[src/rtl/rv32_pkg.sv]
// Shared RV32 front-end types: fetch FSM states, the canonical NOP encoding and
// the branch-type enum also used by the EX-stage branch logic.
package rv32_pkg;

  typedef enum logic [1:0] {
    IDLE,
    REQ,
    WAIT,
    HOLD
  } fetch_state_t;

  localparam logic [31:0] NOP_INSTR = 32'h0000_0013;

  typedef enum logic [2:0] {
    B_NONE,
    B_EQ,
    B_NE,
    B_LT,
    B_GE,
    B_LTU,
    B_GEU
  } b_t;

endpackage

[src/rtl/fetch_pc_ctrl.sv]
// Fetch PC controller: owns the PC, runs the imem req/ack handshake and redirects on taken
// branches/jumps. Optional macro MISALIGN_TRAP_EN traps misaligned targets to TRAP_VEC.
module fetch_pc_ctrl
  import rv32_pkg::*;
#(
  parameter logic [31:0] RESET_PC = 32'h0000_0000,
  parameter logic [31:0] TRAP_VEC = 32'h0000_0100
) (
  input  logic        clk,
  input  logic        rst,
  input  logic        branch_valid,
  input  logic        b_out,
  input  logic        jump_en,
  input  logic [31:0] target_addr,
  input  logic        stall,
  output logic        imem_req,
  output logic [31:0] imem_addr,
  input  logic        imem_ack,
  input  logic [31:0] imem_rdata,
  output logic [31:0] instr,
  output logic        instr_valid,
  output logic [31:0] pc,
  output logic [31:0] pc_plus4,
  output logic        flush
`ifdef MISALIGN_TRAP_EN
  ,
  output logic        misalign_fault
`endif
);

  fetch_state_t state, state_n;
  logic [31:0]  fetch_pc;
  logic [31:0]  req_addr;
  logic         kill;
  logic         taken;
  logic         req_active;
  logic         capture;
  logic [31:0]  redirect_target;

  function automatic logic [31:0] redirect_pc(input logic [31:0] tgt);
`ifdef MISALIGN_TRAP_EN
    redirect_pc = (tgt[1:0] != 2'b00) ? TRAP_VEC : tgt;
`else
    redirect_pc = tgt & 32'hFFFF_FFFC;
`endif
  endfunction

`ifndef MISALIGN_TRAP_EN
  logic unused_trap_vec;
  assign unused_trap_vec = ^TRAP_VEC;
`endif

  assign taken           = branch_valid & (b_out | jump_en);
  assign req_active      = (state == REQ) || (state == WAIT);
  assign capture         = req_active & imem_ack;
  assign redirect_target = redirect_pc(target_addr);

  assign imem_req  = req_active;
  // A killed request keeps its original address on the bus until acked.
  assign imem_addr = (state == WAIT) ? req_addr : fetch_pc;
  assign pc_plus4  = pc + 32'd4;

  always_comb begin
    state_n = state;
    case (state)
      IDLE: state_n = REQ;
      REQ, WAIT: begin
        if (taken)         state_n = imem_ack ? REQ : WAIT;
        else if (imem_ack) state_n = (kill || !stall) ? REQ : HOLD;
        else               state_n = WAIT;
      end
      HOLD: if (taken || !stall) state_n = REQ;
      default: state_n = IDLE;
    endcase
  end

  always_ff @(posedge clk) begin
    if (rst) begin
      state       <= IDLE;
      fetch_pc    <= RESET_PC;
      pc          <= RESET_PC;
      instr       <= NOP_INSTR;
      instr_valid <= 1'b0;
      kill        <= 1'b0;
      flush       <= 1'b0;
`ifdef MISALIGN_TRAP_EN
      misalign_fault <= 1'b0;
`endif
    end else begin
      state <= state_n;
      flush <= taken;
`ifdef MISALIGN_TRAP_EN
      misalign_fault <= taken & (target_addr[1:0] != 2'b00);
`endif
      if (taken) begin
        kill        <= req_active & ~imem_ack;
        fetch_pc    <= redirect_target;
        instr       <= NOP_INSTR;
        instr_valid <= 1'b0;
      end else if (capture && kill) begin
        // Response to a redirected-away fetch: discard and refetch from fetch_pc.
        kill        <= 1'b0;
        instr_valid <= instr_valid & stall;
      end else if (capture) begin
        instr       <= imem_rdata;
        pc          <= fetch_pc;
        instr_valid <= 1'b1;
        fetch_pc    <= fetch_pc + 32'd4;
      end else if (req_active) begin
        instr_valid <= instr_valid & stall;
      end else if (state == HOLD && !stall) begin
        instr_valid <= 1'b0;
      end
    end
  end

  // Address latch for the outstanding request; pure datapath, no reset needed.
  always_ff @(posedge clk) begin
    if (state == REQ) req_addr <= fetch_pc;
  end

endmodule

[config.mk]
export PLATFORM = asap7
export DESIGN_NAME = fetch_pc_ctrl
export DESIGN_NICKNAME = d
export VERILOG_FILES = /design/src/rtl/rv32_pkg.sv /design/src/rtl/fetch_pc_ctrl.sv
export SDC_FILE = /design/constraint.sdc
export NUM_CORES = 1
export LEC_CHECK = 0
export BUFFER_PORTS_ARGS = -buffer_cell BUFx2_ASAP7_75t_R
export CORE_ASPECT_RATIO = 0.5
export CORE_UTILIZATION = 35
export CORNER = BC
export CTS_BUF_LIST = BUFx16f_ASAP7_75t_R
export CTS_CLUSTER_SIZE = 14
export DETAILED_ROUTE_END_ITERATION = 6
export HOLD_SLACK_MARGIN = 5.0
export PLACE_DENSITY = 0.58
export SLEW_MARGIN = 20
export SYNTH_ARGS = -nofsm -noshare
export SYNTH_HDL_FRONTEND = slang
export SYNTH_SLANG_ARGS = --single-unit
export TNS_END_PERCENT = 30
[constraint.sdc]
# times in ps, capacitances in fF
create_clock -name clk -period 255 [get_ports clk]
set_input_delay 51 -clock clk [delete_from_list [all_inputs] [get_ports clk]]
set_output_delay 51 -clock clk [all_outputs]
set_load 0.5 [all_outputs]
* After elaboration in Yosys (flattened, before gate mapping) *
Index checks and enable logic that the tools add are counted.
Widths: inputs -> output; s select.

cells by class
  $add $sub $neg = 2
  eq/ne operators = 5
  multiplexer cells = 16
  bitwise gates (word level) = 8
  reduce and logical (&&, ||, !) cells = 15

operators with widths
  cell                   number
  $mux 32                4
  $add 32x3->32 const B  2
  $mux 2                 5
  $mux 1                 6
  $pmux 2 s3             1
  $and 1x1->1            4
  $eq 2x2->1 const B     2
  $ne 2x2->1 const B     2
  $reduce_and 2->1       2
  $reduce_bool 2->1      2
  $reduce_bool 4->1      1
  $reduce_or 2->1        2
  $logic_or 1x1->1       3
  $not 1->1              3
  $reduce_and 3->1       1
  $eq 2x1->1 const B     1
  $logic_and 1x1->1      2
  $logic_not 2->1        1
  $logic_not 1->1        1
  $or 1x1->1             1

word-level totals
  bits in registers = 133
  input port bits = 71
  output and inout bits = 131
  word-level logic and storage cells = 55

* Logic depth before layout (Yosys ltp) *
Gate-level depths: netlist of run 1.

  word-level depth = 6
  depth in mapped cells = 8
  gate-level depth less buffers = 6

* Least setup slack after synthesis of run 1 *
Ideal clock, no wire load.

  kind = register to output
  start point = register pc[2]
  end point = output port pc_plus4[28]
  arrival time = 205.5 ps
  required time = 204.0 ps
  setup slack = -1.5 ps
  stages on the path, launching flop included = 6
  buffers on the path = 0
  cell sequence = DFFHQNx1 > OR5x1 > OR4x1 > OR3x2 > OR4x1 > XNOR2x2

on the way
  cells in the longest elaborated chain, start to end = 1

RTL lines
  item                    line                  RTL
  start, declared         fetch_pc_ctrl.sv:22   output logic [31:0] pc,
  start signal, assigned  fetch_pc_ctrl.sv:106  pc <= fetch_pc;
  $add 32x3->32           fetch_pc_ctrl.sv:61   assign pc_plus4 = pc + 32'd4;
  end, declared           fetch_pc_ctrl.sv:23   output logic [31:0] pc_plus4,

No other way between the ends.

* Final worst setup path of run 1 *
  start point = register pc[2]
  end point = output port pc_plus4[31]

The elaborated chain is that of the path after synthesis.

==> results of run 1 <==
==> per-stage QoR <==
step	setup slack [ps]	hold slack, ps	util, %	area, um^2
5_1_grt	-51.9	10.5	44.4	123
2_1_floorplan	-1.49	35.1	-	100
4_1_cts	-45.8	14.2	44.2	123
3_5_place_dp	0.676	36.2	41.8	116
6_report	-41.3	12.1	44.4	123
3_3_place_gp	1.39	35.7	41.8	116
==> flip-flops by register name (all words and copies together), names as in the netlist <==
name         cells
flush            1
state            2
fetch_pc        30
kill             1
instr_valid      1
pc              30
instr           32
req_addr        30
==> cells in the mapped netlist <==
master	count	area, um^2
AO31x2	2	0.467
AND2x2	25	2.19
BUFx4f	1	0.117
OA21x2	21	2.14
OR3x2	1	0.102
BUFx6f	2	0.292
AO21x1	24	2.10
XOR2x2	8	1.28
AO22x2	1	0.146
NAND3x1	1	0.160
AO221x1	2	0.292
OA211x2	69	8.05
BUFx3	3	0.262
OAI21x1	12	1.40
AND3x1	57	4.99
AO22x1	7	0.919
OR2x2	25	2.19
DFFHQNx1	127	37.0
OR4x1	29	2.96
OR3x1	67	5.86
OR5x1	11	1.28
AO32x1	5	0.583
AOI21x1	53	6.18
BUFx2	75	5.47
AND4x1	3	0.306
NOR2x1	18	1.57
INVx1	82	3.59
XNOR2x2	26	4.17
TIELOx1	1	0.0437
AND5x1	1	0.117
NOR3x1	1	0.160
NAND2x1	40	3.50
==> how the worst min path moves through the flow <==
| stage | from | end | slack (ps) | cells past startpoint |
|---|---|---|---|---|
| CTS | target_addr[24] | fetch_pc[24] | 14 | 2 |
| finish | target_addr[8] | fetch_pc[8] | 12 | 2 |
| global placement | req_addr[9] | req_addr[9] | 36 | 1 |
| floorplan | req_addr[3] | req_addr[3] | 35 | 1 |
| detailed placement | req_addr[7] | req_addr[7] | 36 | 1 |
| global route | target_addr[8] | fetch_pc[8] | 11 | 2 |
==> repair_timing <==
action | CTS | global route
hold buffers | 0 | 0
pin swaps | 18 | 5
gates resized for setup | 17 | 12
setup buffers | 3 | 1
setup endpoints to repair | 24 | 53
==> final cells by class <==
class                           instances  share of cell area [%]
Clock buffer                           17                    4.43
Tie cell                                6                   0.213
Sequential cell                       127                    30.1
Multi-Input combinational cell        509                    43.2
Tap cell                               86                    2.04
Timing Repair Buffer                  256                    16.5
Inverter                               82                    2.92
Clock inverter                         12                   0.604
==> power by group through the flow <==
stage               Clock [uW]  Sequential, uW  Combinational, uW
floorplan                    0             951                357
global placement             0             955                499
finish                     986             940                507
detailed placement           0             957                501
global route              1020             943                533
CTS                        991             940                507
==> logic make-up (layout without fill, tap and decap cells) <==
group | Yosys count | after routing
flops | 127 | 127
simple gates | 279 | 279
buf+inv | 163 | 367
other cells | 1 | 6
compound gates | 196 | 196
xor+xnor | 34 | 34
==> per-layer routing <==
| metal | wire (um) | track usage [%] | vias up |
|---|---|---|---|
| M4 | 304 | 3.54 | 186 |
| M3 | 1190 | 16.5 | 603 |
| M1 | - | - | 3152 |
| M7 | 0 | 0 | - |
| M6 | 0 | 0 | 0 |
| M5 | 155 | 3.70 | 2 |
| M2 | 1090 | 21.9 | 4503 |
==> out/summary.log, run 1 <==
[outcome] run status finished with violations
[outcome] failing checks negative setup slack
[global_route] leftover overflow at the end of global routing 0
[synthesis] cell count after synthesis 800
[power_and_ir_drop] part of the total power dissipated in the clock network 40.5%
[power_and_ir_drop] net switching power 662 uW
[cells_and_area] count of placed standard cells in the final layout, fillers left out 1095
[cells_and_area] net count reported at finish 1070
[global_route] total routing usage reported by global routing 9.28%
[critical_path] Setup crit end pc_plus4[31]
[critical_path] delay of the slowest cell on the worst path 37 ps
[critical_path] reg-to-reg critical path endpoint fetch_pc[13]
[clock_network] cell at the root of the clock tree BUFx16f
[run] max-cap check violation count 0
[min_path] worst min path class in -> reg
[detailed_routing] number of detailed-routing iterations run before antenna repair 4
[sta] setup slack after layout -41.3 ps
[critical_path] Max stage delay cell, worst path OR5x1
[synthesis] count of synthesis-stage warnings from yosys 1
[floorplanning] vertical extent of the die 13.9 um
[synthesis] complex-gate fraction of the synthesized area 22.3%
[detailed_routing] total wire length after detailed routing 2750 um
[critical_path] signal arrival time at the worst endpoint 245 ps
[critical_path] maximum fanout encountered on the critical timing path 6
[power_and_ir_drop] internal power consumption 1770 uW
[synthesis] area fraction in and, or, nand and nor cells after synthesis 25.4%
[synthesis] count of different cell masters after synthesis 32
[cells_and_area] n_diodes 0
[critical_path] nature of the critical path endpoint output pin
[cells_and_area] final-layout fill cell count 1403
[clock_network] TritonCTS clock tree built
[power_and_ir_drop] Power Density 19800 nW/um^2
[power_and_ir_drop] proportion of power drawn by flip-flops and latches 38.6%
[detailed_routing] drt via density 7.71
[clock_network] maximum clock path buffer count 2
[cells_and_area] footprint of the multi-input gates 53.2 um^2
[cells_and_area] ratio of cells with drive above 1 in the final layout 45.9%
[sta] Worst Clk Skew 13.8 ps
[power_and_ir_drop] Gate power share 20.8%
[critical_path] register-to-register setup slack 28 ps
[critical_path] number of cells on the critical path 6
[floorplanning] die width 25.9 um
[sta] unrepaired setup endpoints after global routing true
[synthesis] fraction of the mapped netlist area in adder cells 0%
[critical_path] Worst Path Buf+Inv 1
[placed_design] buffers added on ports 193
[detailed_routing] number of remaining DRC errors 0
[critical_path] cells along the critical path OR5x1 -> OR4x1 -> OR3x2 -> OR4x1 -> XNOR2x2 -> BUFx3
[synthesis] synthesis-stage register bit count 127
[placed_design] DP Cell Count 1062
[synthesis] combinational family with the most area after synthesis simple AND/OR/NAND/NOR gates
[sta] final-report setup violation count 22
[cells_and_area] signed area change from the synthesized netlist to the final layout 23.1%
[cells_and_area] most frequent cells in the layout BUFx2 (173), DFFHQNx1 (127), INVx1 (83)
[global_route] global-route wire length before repair 4190 um
[critical_path] critical path launch point type flip-flop
[detailed_routing] detailed router's first-iteration violation count 202
[detailed_routing] Final ANT Viol Nets 0
[floorplanning] Total Die Area 361 um^2
[clock_network] CTS sink count 127
[synthesis] syn avg cell area 0.125 um^2
[detailed_routing] routed wire length per instance 2.51 um
[floorplanning] number of rows created at floorplan 43
[synthesis] post-synthesis sequential area ratio 37.1%
[global_route] number of global-route vias before repair 7666
[power_and_ir_drop] Tot Pwr 2430 uW
[critical_path] Top Family by Delay on Critical Path simple AND/OR/NAND/NOR gates
[sta] Slew Limit Fails 0
[sta] Slew Limit Headroom 65.0%
[critical_path] cell repeated most along the worst path OR4x1
[critical_path] r2r startpoint state[1]
[sta] final hold violations 0
[floorplanning] Floorplan Core Area 277 um^2
[clock_network] clock buffers created by TritonCTS 17
[detailed_routing] Via Count 8446
[synthesis] area of the mapped netlist 99.9 um^2
[critical_path] crit path from pc[2]
[floorplanning] Initial Utilization 36.1%
[critical_path] data required time at the worst endpoint 204 ps
[power_and_ir_drop] Max VDD drop 8.22 mV
[cells_and_area] commonest non-fill, non-tap cell in the layout BUFx2
[synthesis] xor/xnor cell area share of the yosys netlist 5.46%
[cells_and_area] flip-flop and latch area 37.0 um^2
[critical_path] length in cells of the worst reg-to-reg path 6
[clock_network] Clock transition at path regs 9 ps
[sta] Tmin final 296 ps
[power_and_ir_drop] leak pwr 0.0846 uW
[clock_network] H-tree Lvls 4
[placed_design] gpl congestion 0.560
[power_and_ir_drop] switching part of the total power 27.2%
[sta] Post-Route Setup TNS -586 ps
[clock_network] clock latency reported for the late side of the worst-skew pair 53 ps
[critical_path] critical setup path kind reg -> out
[sta] Slew @ Worst Pin 112 ps
[placed_design] sum of net half-perimeters after detailed placement 2060 um
[sta] FMAX 3380 MHz
[floorplanning] I/O pin count 202
[global_route] maximum number of pins on one net before global-route repair 59
[sta] share of the clock period used by the worst path 116%
No activity file was read; power rests on OpenSTA's default activity.
==> run 2: changes to the inputs <==
- CTS_BUF_LIST: BUFx16f_ASAP7_75t_R -> BUFx8_ASAP7_75t_R
==> run 2 against run 1 <==
- the run still ends with negative setup slack unresolved
- cell count rose by 0.18%
- maximum frequency down 2.1%
- worst hold slack better by 4.5 ps
- non-clock buffer count rose by 2
- die area unchanged
- worst setup slack lost 6.4 ps
- flip-flop and latch count unchanged
- combinational power about the same
- register-to-register slack is essentially flat
- final area decreased by 1.3%
- core utilization decreased by 0.59 points
- via count is 0.58% lower
- largest cell class unchanged
- largest power group is now registers
==> out/summary.log, run 2 (same netlist as run 1, synthesis figures left out) <==
[outcome] run status finished with violations
[outcome] failing checks negative setup slack
[cells_and_area] final core utilization 43.8%
[clock_network] Clock transition at path regs 11 ps
[placed_design] gpl congestion 0.560
[placed_design] sum of net half-perimeters after detailed placement 2060 um
[placed_design] DP Cell Count 1062
[sta] FMAX 3300 MHz
[sta] unrepaired setup endpoints after global routing true
[sta] setup slack after layout -47.7 ps
[critical_path] register-to-register setup slack 29 ps
[critical_path] cell repeated most along the worst path OR4x1
[detailed_routing] Via Count 8397
[floorplanning] number of rows created at floorplan 43
[clock_network] cell at the root of the clock tree BUFx8
[floorplanning] Floorplan Core Area 277 um^2
[detailed_routing] number of remaining DRC errors 0
[critical_path] crit path from pc[2]
[critical_path] signal arrival time at the worst endpoint 252 ps
[clock_network] CTS sink count 127
[detailed_routing] total wire length after detailed routing 2750 um
[cells_and_area] Most flops, register instr
[critical_path] r2r startpoint state[1]
[global_route] global-route wire length before repair 4190 um
[clock_network] H-tree Lvls 4
[sta] Tmin final 303 ps
[clock_network] TritonCTS clock tree built
[floorplanning] Total Die Area 361 um^2
[sta] final hold violations 0
[detailed_routing] M3 WL 1200 um
[sta] Slew @ Worst Pin 107 ps
[power_and_ir_drop] Power Density 17600 nW/um^2
[detailed_routing] routed wire length per instance 2.51 um
[cells_and_area] n_diodes 0
[critical_path] Max stage delay cell, worst path DFFHQNx1
[clock_network] clock buffers created by TritonCTS 17
[cells_and_area] final-layout fill cell count 1412
[run] max-cap check violation count 0
[critical_path] nature of the critical path endpoint output pin
[cells_and_area] net count reported at finish 1072
[floorplanning] Initial Utilization 36.1%
[detailed_routing] Final ANT Viol Nets 0
[clock_network] maximum clock path buffer count 2
[critical_path] Top Family by Delay on Critical Path simple AND/OR/NAND/NOR gates
[critical_path] maximum fanout encountered on the critical timing path 6
[cells_and_area] most frequent cells in the layout BUFx2 (172), DFFHQNx1 (127), INVx1 (83)
[min_path] Hold Crit Start target_addr[30]
[detailed_routing] detailed router's first-iteration violation count 208
[sta] Slew Limit Fails 0
[min_path] worst min path class in -> reg
[floorplanning] I/O pin count 202
[critical_path] critical setup path kind reg -> out
[clock_network] clock latency reported for the late side of the worst-skew pair 48 ps
[critical_path] data required time at the worst endpoint 204 ps
[detailed_routing] number of detailed-routing iterations run before antenna repair 4
[global_route] leftover overflow at the end of global routing 0
[sta] Slew Limit Headroom 66.5%
[sta] final-report setup violation count 22
[sta] Worst Clk Skew 4.06 ps
[critical_path] delay of the slowest cell on the worst path 37 ps
[floorplanning] vertical extent of the die 13.9 um
[global_route] maximum number of pins on one net before global-route repair 59
[critical_path] Worst Path Buf+Inv 1
[detailed_routing] total length of routed M4 wires 292 um
[cells_and_area] ratio of cells with drive above 1 in the final layout 46.0%
[cells_and_area] signed area change from the synthesized netlist to the final layout 21.5%
[critical_path] number of cells on the critical path 6
[global_route] number of global-route vias before repair 7662
[cells_and_area] max FFs per register 32
[detailed_routing] drt via density 7.65
[power_and_ir_drop] Tot Pwr 2130 uW
[power_and_ir_drop] Max VDD drop 5.76 mV
[placed_design] buffers added on ports 193
[cells_and_area] commonest non-fill, non-tap cell in the layout BUFx2
[critical_path] Setup crit end pc_plus4[31]
[critical_path] length in cells of the worst reg-to-reg path 6
[global_route] total routing usage reported by global routing 9.25%
[power_and_ir_drop] leak pwr 0.0827 uW
[cells_and_area] count of placed standard cells in the final layout, fillers left out 1097
[critical_path] critical path launch point type flip-flop
[critical_path] cells along the critical path OR5x1 -> OR4x1 -> OR3x2 -> OR4x1 -> XNOR2x2 -> BUFx3
[critical_path] reg-to-reg critical path endpoint fetch_pc[13]
[floorplanning] die width 25.9 um
[detailed_routing] WL M2 1090 um
[sta] share of the clock period used by the worst path 119%
[run 2: changes by cell type in the layout (fill, tap and decap cells not counted), sizes merged]
| cell | previous run | this run |
|---|---|---|
| BUF | 273 | 280 |
| INV | 94 | 89 |
[run 2: through the flow]
stage / hold slack, ps / setup WS [ps] / TNS (ps) / area, um^2
after floorplan: 35.1 / -1.49 / -2.97 / 100
after global placement: 35.7 / 1.39 / 0 / 116
after detailed placement: 36.2 / 0.676 / 0 / 116
after CTS: 12.6 / -49.6 / -776 / 121
after global routing: 13.4 / -56.8 / -935 / 121
final: 16.6 / -47.7 / -729 / 121
[run 2: repair_timing]
| action | CTS | global route |
|---|---|---|
| hold endpoints to repair | 0 | 0 |
| resized for setup | 20 | 12 |
| hold buffers | 0 | 0 |
| setup buffers | 3 | 3 |
| setup endpoints to repair | 25 | 54 |
| cloned | 0 | 0 |
| pin swaps | 18 | 6 |
[run 2: where the power goes]
group	internal, uW	switching [uW]	total (uW)
Combinational	265	243	508
Clock	398	292	690
Sequential	876	60.1	936
[run 2: worst min path at each step]
stage / endpoint / slack, ps / cells after the start
after floorplan: req_addr[3] / 35 / 1
after global placement: req_addr[9] / 36 / 1
after detailed placement: req_addr[7] / 36 / 1
after CTS: fetch_pc[24] / 13 / 2
after global routing: fetch_pc[8] / 13 / 2
final: fetch_pc[30] / 17 / 2
[run 2: layout make-up]
cell class | instances | area, um^2 | area share [%]
timing repair buffer | 258 | 20.5 | 16.9
clock buffer | 22 | 3.85 | 3.17
tie | 6 | 0.262 | 0.216
multi-input combinational | 509 | 53.2 | 43.8
clock inverter | 7 | 0.452 | 0.372
tap | 86 | 2.51 | 2.07
inverter | 82 | 3.59 | 2.96
sequential | 127 | 37.0 | 30.5
[run 2: layer usage]
layer | share of wire (%) | track usage [%] | vias up
M7 | 0 | 0 | -
M6 | 0 | 0 | 0
M5 | 5.8 | 3.94 | 2
M4 | 11 | 3.22 | 182
M3 | 44 | 16.6 | 562
M2 | 40 | 21.8 | 4495
M1 | - | - | 3156
[run 2: worst register-to-register path: cells and delay by family (launching register included)]
family	cells	stage delay, ps
AO/OA/AOI/OAI	2	26
XOR/XNOR	1	41
buffers and inverters	1	28
flip-flops	1	47
AND/OR/NAND/NOR	2	74
